==> src/rtl/dmem_arbiter.sv <==
// Two-port arbiter in front of the single-ported data memory: CPU (port 0) and loader (port 1).
// Optional build macro DMEM_ARB_CPU_PRIO_EN gives port 0 strict priority instead of round-robin.
module dmem_arbiter #(
    parameter int AW    = 32,
    parameter int DW    = 32,
    parameter int CNT_W = 16
) (
    input  logic             clk,
    input  logic             reset,
    input  logic             req0,
    input  logic             we0,
    input  logic [AW-1:0]    addr0,
    input  logic [DW-1:0]    wd0,
    output logic             ack0,
    output logic [DW-1:0]    rd0,
    output logic             cpu_stall,
    input  logic             req1,
    input  logic             we1,
    input  logic [AW-1:0]    addr1,
    input  logic [DW-1:0]    wd1,
    output logic             ack1,
    output logic [DW-1:0]    rd1,
    output logic             mem_we,
    output logic [AW-1:0]    mem_addr,
    output logic [DW-1:0]    mem_wd,
    input  logic [DW-1:0]    mem_rd,
    output logic [CNT_W-1:0] gnt_cnt0,
    output logic [CNT_W-1:0] gnt_cnt1
);
    typedef enum logic {IDLE = 1'b0, ACC = 1'b1} state_e;

    state_e            state_q, state_d;
    logic              owner_q, owner_d;
    logic              last_q,  last_d;
    logic              we_q,    we_d;
    logic [AW-1:0]     addr_q,  addr_d;
    logic [DW-1:0]     wd_q,    wd_d;
    logic [CNT_W-1:0]  cnt0_q,  cnt1_q;
    logic              load;
    logic              win_idle;

`ifdef DMEM_ARB_CPU_PRIO_EN
    assign win_idle = ~req0;
`else
    // On a tie the port that was not served last wins.
    assign win_idle = (req0 && req1) ? ~last_q : ~req0;
`endif

    always_ff @(posedge clk or negedge reset) begin
        if (!reset) begin
            state_q <= IDLE;
            owner_q <= 1'b0;
            last_q  <= 1'b1;
            we_q    <= 1'b0;
            addr_q  <= '0;
            wd_q    <= '0;
        end else begin
            state_q <= state_d;
            owner_q <= owner_d;
            last_q  <= last_d;
            we_q    <= we_d;
            addr_q  <= addr_d;
            wd_q    <= wd_d;
        end
    end

    always_comb begin
        state_d = state_q;
        owner_d = owner_q;
        load    = 1'b0;
        case (state_q)
            IDLE: begin
                if (req0 || req1) begin
                    state_d = ACC;
                    owner_d = win_idle;
                    load    = 1'b1;
                end
            end
            ACC: begin
`ifdef DMEM_ARB_CPU_PRIO_EN
                if (req0) begin
                    owner_d = 1'b0;
                    load    = 1'b1;
                end else if (req1) begin
                    owner_d = 1'b1;
                    load    = 1'b1;
                end else begin
                    state_d = IDLE;
                end
`else
                // The owner's own req is ignored; only the other port can take the next slot.
                if (owner_q ? req0 : req1) begin
                    owner_d = ~owner_q;
                    load    = 1'b1;
                end else begin
                    state_d = IDLE;
                end
`endif
            end
            default: state_d = IDLE;
        endcase
        last_d = load ? owner_d : last_q;
        we_d   = load ? (owner_d ? we1   : we0)   : we_q;
        addr_d = load ? (owner_d ? addr1 : addr0) : addr_q;
        wd_d   = load ? (owner_d ? wd1   : wd0)   : wd_q;
    end

    always_ff @(posedge clk or negedge reset) begin
        if (!reset) begin
            cnt0_q <= '0;
            cnt1_q <= '0;
        end else if (state_q == ACC) begin
            if (owner_q) cnt1_q <= cnt1_q + 1'b1;
            else         cnt0_q <= cnt0_q + 1'b1;
        end
    end

    always_comb begin
        ack0      = (state_q == ACC) && !owner_q;
        ack1      = (state_q == ACC) &&  owner_q;
        rd0       = ack0 ? mem_rd : '0;
        rd1       = ack1 ? mem_rd : '0;
        cpu_stall = req0 && !ack0;
        mem_we    = (state_q == ACC) && we_q;
        mem_addr  = (state_q == ACC) ? addr_q : '0;
        mem_wd    = (state_q == ACC) ? wd_q   : '0;
        gnt_cnt0  = cnt0_q;
        gnt_cnt1  = cnt1_q;
    end
endmodule

==> config.mk <==
export PLATFORM = asap7
export DESIGN_NAME = dmem_arbiter
export DESIGN_NICKNAME = d
export VERILOG_FILES = /design/src/rtl/dmem_arbiter.sv
export SDC_FILE = /design/constraint.sdc
export NUM_CORES = 1
export LEC_CHECK = 0
export BUFFER_PORTS_ARGS = -buffer_cell BUFx2_ASAP7_75t_R
export CORE_UTILIZATION = 44
export CORNER = TC
export DETAILED_ROUTE_END_ITERATION = 10
export PLACE_DENSITY = 0.87
export SETUP_SLACK_MARGIN = 15.0
export SYNTH_ARGS = -nofsm -noshare
export SYNTH_HDL_FRONTEND = slang
export SYNTH_SLANG_ARGS = --single-unit
==> constraint.sdc <==
# times in ps, capacitances in fF
create_clock -name clk -period 297 [get_ports clk]
set_clock_uncertainty 5 [all_clocks]
set_input_delay 74.25 -clock clk [delete_from_list [all_inputs] [get_ports clk]]
set_output_delay 74.25 -clock clk [all_outputs]
set_load 0.5 [all_outputs]
==> run_results.csv, run 1 <==
group,metric,value,unit
worst_setup_path,crit_chain,"BUFx6f, BUFx10, NOR2x1, BUFx2",
floorplan,initial_core_util,0.450,
worst_setup_path,max_stage_delay,67,ps
status,status,"finished with violations",
status,violations,"negative setup slack",
worst_setup_path,critPathMaxFanout,31,
routing,routed_via_density,6.54,
worst_setup_path,worst_ep_required_time,218,ps
routing,wl_per_cell,2.31,um
worst_setup_path,crit_slowest_cell,"DFFASRHQNx1",
timing,fmax,3030,MHz
synth,ys_types,20,
grt,track_usage,0.124,
finish,final_area,137,um2
timing,worst_slack,-33.0,ps
synth,synth_top_area_share,0.439,
synth,synth_warnings,1,
power,power.density,12500,nW/um2
synth,synth_seq_area_share,0.439,
timing,relSlewSlack,0.692,
finish,syn_to_final_growth,59.1,%
grt,grt_pass1_vias,7330,
hold_path,hp-class,"input port to asynchronous set/reset pin",
grt,grt_max_degree,34,
timing,worstMarginPinSlew,98.7,ps
synth,avgSynthCellArea,0.147,um2
timing,drv_slew,0,
clocking,htreeDepth,3,
routing,ant_nets,0,
flow_run,drv_cap,0,
worst_setup_path,crit_arrival,251,ps
finish,fin_cells,1192,
timing,period_needed,330,ps
worst_setup_path,critPathKind,"flop to primary output",
finish,n_antenna_cell,0,
clocking,cts-root-buf,"BUFx4",
place,place_inst,1110,
floorplan,core,192,um2
finish,multi_input_area,45.6,um2
finish,seq_area,37.9,um2
place,gp_congestion,0.556,
routing,drc,0,
synth,netlist_instances,588,
power,peakVddDrop,5.11,mV
power,power.leakage,113,nW
finish,final_common_cell,"BUFx2",
routing,finalWirelength,2760,um
routing,drt-initial-drc-count,114,
synth,synth_area_leaders,"DFFASRHQNx1, AOI22x1, AOI21x1",
place,pre_cts_slack,0.861,ps
synth,synth_area_leader_cell,"DFFASRHQNx1",
synth,yosys_register_bits,100,
grt,grt_first_pass_wirelength,4050,um
timing,finalCritPeriodShare,1.11,
timing,rsz0062_at_grt,"true",
timing,hold_viol,0,
routing,dr_total_vias,7793,
place,numPortBuffers,329,
worst_setup_path,crit_path_start_kind,"flop",
finish,layout-drive-gt1-share,0.519,
clocking,cts.sinks,100,
finish,layout_common_cells,"BUFx2, DFFASRHQNx1, TIEHIx1, AOI21x1, AOI22x1",
place,hpwl,1850,um
floorplan,io_pins,330,
routing,first_pass_iters,4,
clocking,cts_buffers,9,
grt,grt-ovfl-total,0,
place,dpl-instance-area,119,um2
floorplan,dieArea,256,um2
clocking,clk_path_buf_depth,2,
floorplan,die_h,16.0,um
finish,fill_cells,932,
clocking,cts_tree,"done",
finish,nNetsFinal,1251,
timing,setup_viol,185,
clocking,clkLatencyLatePin,67,ps
clocking,path_clk_slew,31,ps
worst_setup_path,cp-end-kind,"primary output",
floorplan,num_rows,51,
synth,syn_area,86.3,um2
floorplan,dieWidth,16.0,um
[per-layer routing]
layer	vias up	track usage	wire (um)
M7	-	0	0
M6	0	0	0
M5	0	0.0449	155
M4	150	0.0555	367
M3	651	0.238	1310
M2	4145	0.272	929
M1	2847	-	-
[cell families after synthesis]
logic type / after synthesis / share of synthesized area
buf+inv: 85 / 0.0595
simple gates: 233 / 0.239
other cells: 1 / 0.000507
flops: 100 / 0.439
xor+xnor: 25 / 0.0468
compound gates: 144 / 0.215
[final timing paths]
kind,startpoint,end,slack (ps),cells past startpoint
hold / removal,reset,wd_q[17],7,1
setup / recovery,state_q,mem_wd[0],-33,4
max in group asynchronous,reset,addr_q[3],189,2
hold reg to reg,addr_q[2],addr_q[2],52,1
min in group clk,wd1[16],wd_q[16],18,3
setup reg to reg,state_q,gnt_cnt1[15],-19,6
[sequential cells by signal, indices dropped and copies added, names as in the netlist]
register / cells
addr_q: 32
wd_q: 32
owner_q: 1
state_q: 1
gnt_cnt1: 16
gnt_cnt0: 16
last_q: 1
we_q: 1
[through the flow]
stage | setup TNS (ps) | hold WS (ps) | power (mW) | utilization
3_3_place_gp | 0 | 52.6 | 1.25 | 0.622
5_1_grt | -5841 | 5.05 | 1.77 | 0.716
2_1_floorplan | -57.2 | 42.6 | 0.989 | -
4_1_cts | -3999 | 8.30 | 1.65 | 0.691
3_5_place_dp | 0 | 52.9 | 1.26 | 0.622
6_report | -3955 | 6.53 | 1.71 | 0.716
[repair_timing]
item / 4_1_cts / 5_1_grt
gates resized for setup: 102 / 64
cloned: 26 / 6
hold buffers: 0 / 0
setup buffers: 24 / 17
endpoints found under the setup margin: 193 / 218
pin swaps: 20 / 52
[synth_stat cells, drive strengths merged]
library cell	count
AND2	41
AND3	32
AO21	3
AOI21	67
AOI22	65
BUF	48
DFFASRHQN	100
INV	37
NAND2	66
NOR2	69
OA21	2
OAI21	7
OR2	4
OR3	10
OR4	8
OR5	3
TIEHI	1
XNOR2	25
[where the power goes]
part / switching [mW] / total [mW] / internal, mW / leakage, nW
Combinational: 0.406 / 0.903 / 0.497 / 93.3
Sequential: 0.0992 / 0.581 / 0.482 / 17.3
Clock: 0.137 / 0.228 / 0.0912 / 2.01
[layout make-up]
cell class / instances / area share
clock buffers: 13 / 0.0105
clock inverters: 3 / 0.00170
inverters: 37 / 0.0134
multi-input cells: 402 / 0.332
flip-flops and latches: 100 / 0.276
well taps: 102 / 0.0217
tie cells: 100 / 0.0319
repair buffers: 434 / 0.312
repair inverters: 1 / 0.00106
[worst max-delay path: cells and delay by family (launching register included)]
| family | cells | cell delay (ps) |
|---|---|---|
| DFF | 1 | 67 |
| and+or+nand+nor | 1 | 21 |
| buffers and inverters | 3 | 82 |
Power figures use the tool's default switching activity.
==> run 2: changes to the inputs <==
--- a/config.mk
+++ b/config.mk
@@ -5,8 +5,9 @@
 export SDC_FILE = /design/constraint.sdc
 export NUM_CORES = 1
 export LEC_CHECK = 0
+export ABC_AREA = 1
 export BUFFER_PORTS_ARGS = -buffer_cell BUFx2_ASAP7_75t_R
-export CORE_UTILIZATION = 44
+export CORE_UTILIZATION = 45
 export CORNER = TC
 export DETAILED_ROUTE_END_ITERATION = 10
 export PLACE_DENSITY = 0.87
==> run 2 against run 1 <==
Worst setup slack worse by 4.6 ps; largest cell class unchanged; sequential power up 2%; synthesized area up 15%; the flow still finishes with violations (negative setup slack).
==> run_results.csv, run 2 <==
group,metric,value,unit
timing,rsz0062_at_grt,"true",
routing,wl_per_cell,2.26,um
finish,layout-drive-gt1-share,0.567,
synth,yosysMostFrequentCell,"NOR2x1",
routing,first_pass_iters,5,
clocking,cts_buffers,9,
place,place_inst,1238,
finish,final_common_cell,"BUFx2",
grt,grt_first_pass_wirelength,4090,um
synth,synth_warnings,1,
floorplan,die_h,16.9,um
worst_setup_path,critPathMaxFanout,15,
floorplan,core,216,um2
clocking,cts.sinks,100,
floorplan,dieWidth,16.9,um
synth,synth_area_leaders,"DFFASRHQNx1, AOI21x1, NOR2x1",
floorplan,initial_core_util,0.462,
synth,ys.flop_type,"DFFASRHQNx1",
grt,track_usage,0.112,
worst_setup_path,cp-end-kind,"primary output",
floorplan,io_pins,330,
power,total_power,1.84,mW
grt,grt-ovfl-total,0,
finish,n_antenna_cell,0,
synth,async_reset_ff_frac,1.00,
worst_setup_path,crit_path_start_kind,"flop",
finish,nNetsFinal,1368,
grt,grt_max_degree,43,
timing,worst_slack,-37.6,ps
finish,layout_common_cells,"BUFx2, AOI21x1, DFFASRHQNx1, TIEHIx1, NOR2x1",
worst_setup_path,crit_top_cell,"BUFx6f",
power,power.leakage,129,nW
place,numPortBuffers,329,
timing,whs,13.1,ps
clocking,cts_tree,"done",
worst_setup_path,crit_arrival,255,ps
routing,routed_via_density,6.48,
synth,netlist_instances,713,
status,status,"finished with violations",
place,gp_congestion,0.578,
power,peakVddDrop,3.84,mV
worst_setup_path,crit_end,"mem_addr[11]",
status,violations,"negative setup slack",
hold_path,hp-class,"input port to asynchronous set/reset pin",
synth,synth_common_cells,"NOR2x1, AOI21x1, DFFASRHQNx1",
timing,period_needed,335,ps
routing,dr_total_vias,8525,
clocking,clkLatencyLatePin,69,ps
worst_setup_path,crit_chain,"BUFx6f, BUFx6f, BUFx12f, NOR2x1, BUFx2",
timing,fmax,2990,MHz
routing,finalWirelength,2970,um
worst_setup_path,crit_slowest_cell,"DFFASRHQNx1",
worst_setup_path,reg2reg_depth,10,
flow_run,drv_cap,0,
clocking,clk_path_buf_depth,2,
timing,setup_viol,181,
synth,synth_area_leader_cell,"DFFASRHQNx1",
timing,drv_slew,0,
clocking,htreeDepth,3,
synth,avgSynthCellArea,0.140,um2
finish,syn_to_final_growth,54.1,%
finish,fin_util,0.711,
worst_setup_path,r2r_setup_slack,-18,ps
synth,ys_types,23,
timing,hold_viol,0,
place,pre_cts_slack,3.54,ps
clocking,cts-root-buf,"BUFx4",
finish,largestRegisters,"addr_q: 32 flops, wd_q: 32 flops",
floorplan,num_rows,54,
power,power.density,12000,nW/um2
timing,finalCritPeriodShare,1.13,
synth,synth_top_area_share,0.381,
routing,drt-initial-drc-count,96,
worst_setup_path,startpoint,"state_q",
routing,ant_nets,0,
worst_setup_path,cp_num_cells,5,
timing,worstMarginPinSlew,79.0,ps
place,hpwl,2090,um
grt,grt_pass1_vias,7850,
synth,syn_area,99.6,um2
floorplan,dieArea,285,um2
worst_setup_path,crit_buf_inv,4,
worst_setup_path,max_stage_delay,63,ps
worst_setup_path,critPathKind,"flop to primary output",
synth,synth_seq_area_share,0.381,
synth,yosys_register_bits,100,
timing,relSlewSlack,0.753,
clocking,path_clk_slew,33,ps
worst_setup_path,r2r-end,"wd_q[9]",
worst_setup_path,worst_ep_required_time,218,ps
routing,drc,0,
finish,fin_cells,1315,
worst_setup_path,worstReg2RegStart,"owner_q",
worst_setup_path,path_delay_family,"buffers and inverters",
run 2: cell count changes after synthesis, moves of 14 or more:
cell     before  now
AOI21x1      67  110
NAND2x2       0   52
XOR2x2        0   20
NAND2x1      66   20
NOR2x1       69  113
OAI21x1       7   31
AND2x2       41   95
XNOR2x2      23    0
BUFx2        47   33
AOI22x1      65    0
run 2: area by class of cell:
class	instances	area, um2
fillers	911	62.3
multi-input cells	514	60.7
repair buffers	424	42.4
flip-flops and latches	100	37.9
tie cells	100	4.37
well taps	108	3.15
inverters	51	2.49
clock inverters	7	1.14
clock buffers	9	0.919
repair inverters	2	0.292
run 2: logic make-up (layout without fill, tap and decap cells):
| logic type | Yosys count | in the layout | synth area share |
|---|---|---|---|
| other cells | 1 | 100 | 0.000439 |
| simple gates | 347 | 347 | 0.346 |
| flops | 100 | 100 | 0.381 |
| compound gates | 147 | 147 | 0.171 |
| xor+xnor | 20 | 20 | 0.0322 |
| buf+inv | 98 | 493 | 0.0703 |
run 2: routing by layer:
| metal | routed length, um | GRT usage |
|---|---|---|
| M3 | 1440 | 0.226 |
| M4 | 445 | 0.0531 |
| M7 | 0 | 0 |
| M2 | 939 | 0.235 |
| M5 | 143 | 0.0346 |
| M6 | 0 | 0 |
run 2: what timing repair did:
action                                  4_1_cts  5_1_grt
hold buffers                                  1        0
resized for setup                           142      175
gates cloned                                 11       19
endpoints found under the setup margin      195      206
hold endpoints to repair                      9        0
setup buffers                                11       20
pin swaps                                     2       24
run 2: per-stage QoR:
stage	TNS [ps]	area (um2)
floorplan	0	104
global placement	0	131
detailed placement	0	131
CTS	-3230	141
global route	-6034	153
finish	-4033	153
run 2: how the worst min path moves through the flow:
stage	slack (ps)	startpoint	end	depth (start not counted)
6_report	13	reset	addr_q[25]	2
5_1_grt	9	reset	addr_q[27]	2
4_1_cts	13	reset	addr_q[27]	2
3_5_place_dp	65	gnt_cnt0[6]	gnt_cnt0[6]	1
3_3_place_gp	65	gnt_cnt0[6]	gnt_cnt0[6]	1
2_1_floorplan	43	reset	last_q	0
run 2: report_power, final:
group / switching, mW / total, mW / internal [mW]
registers: 0.115 / 0.592 / 0.477
logic: 0.469 / 1.03 / 0.558
clock network: 0.151 / 0.221 / 0.0701
run 2: worst register-to-register path, stage delays in order (launching register included):
cell,delay (ps)
DFFASRHQNx1,66
BUFx3,25
NOR2x2,19
BUFx3,26
BUFx6f,18
OAI21x1,28
INVx3,24
BUFx6f,32
BUFx16f,25
AND2x4,21
AOI21x1,11
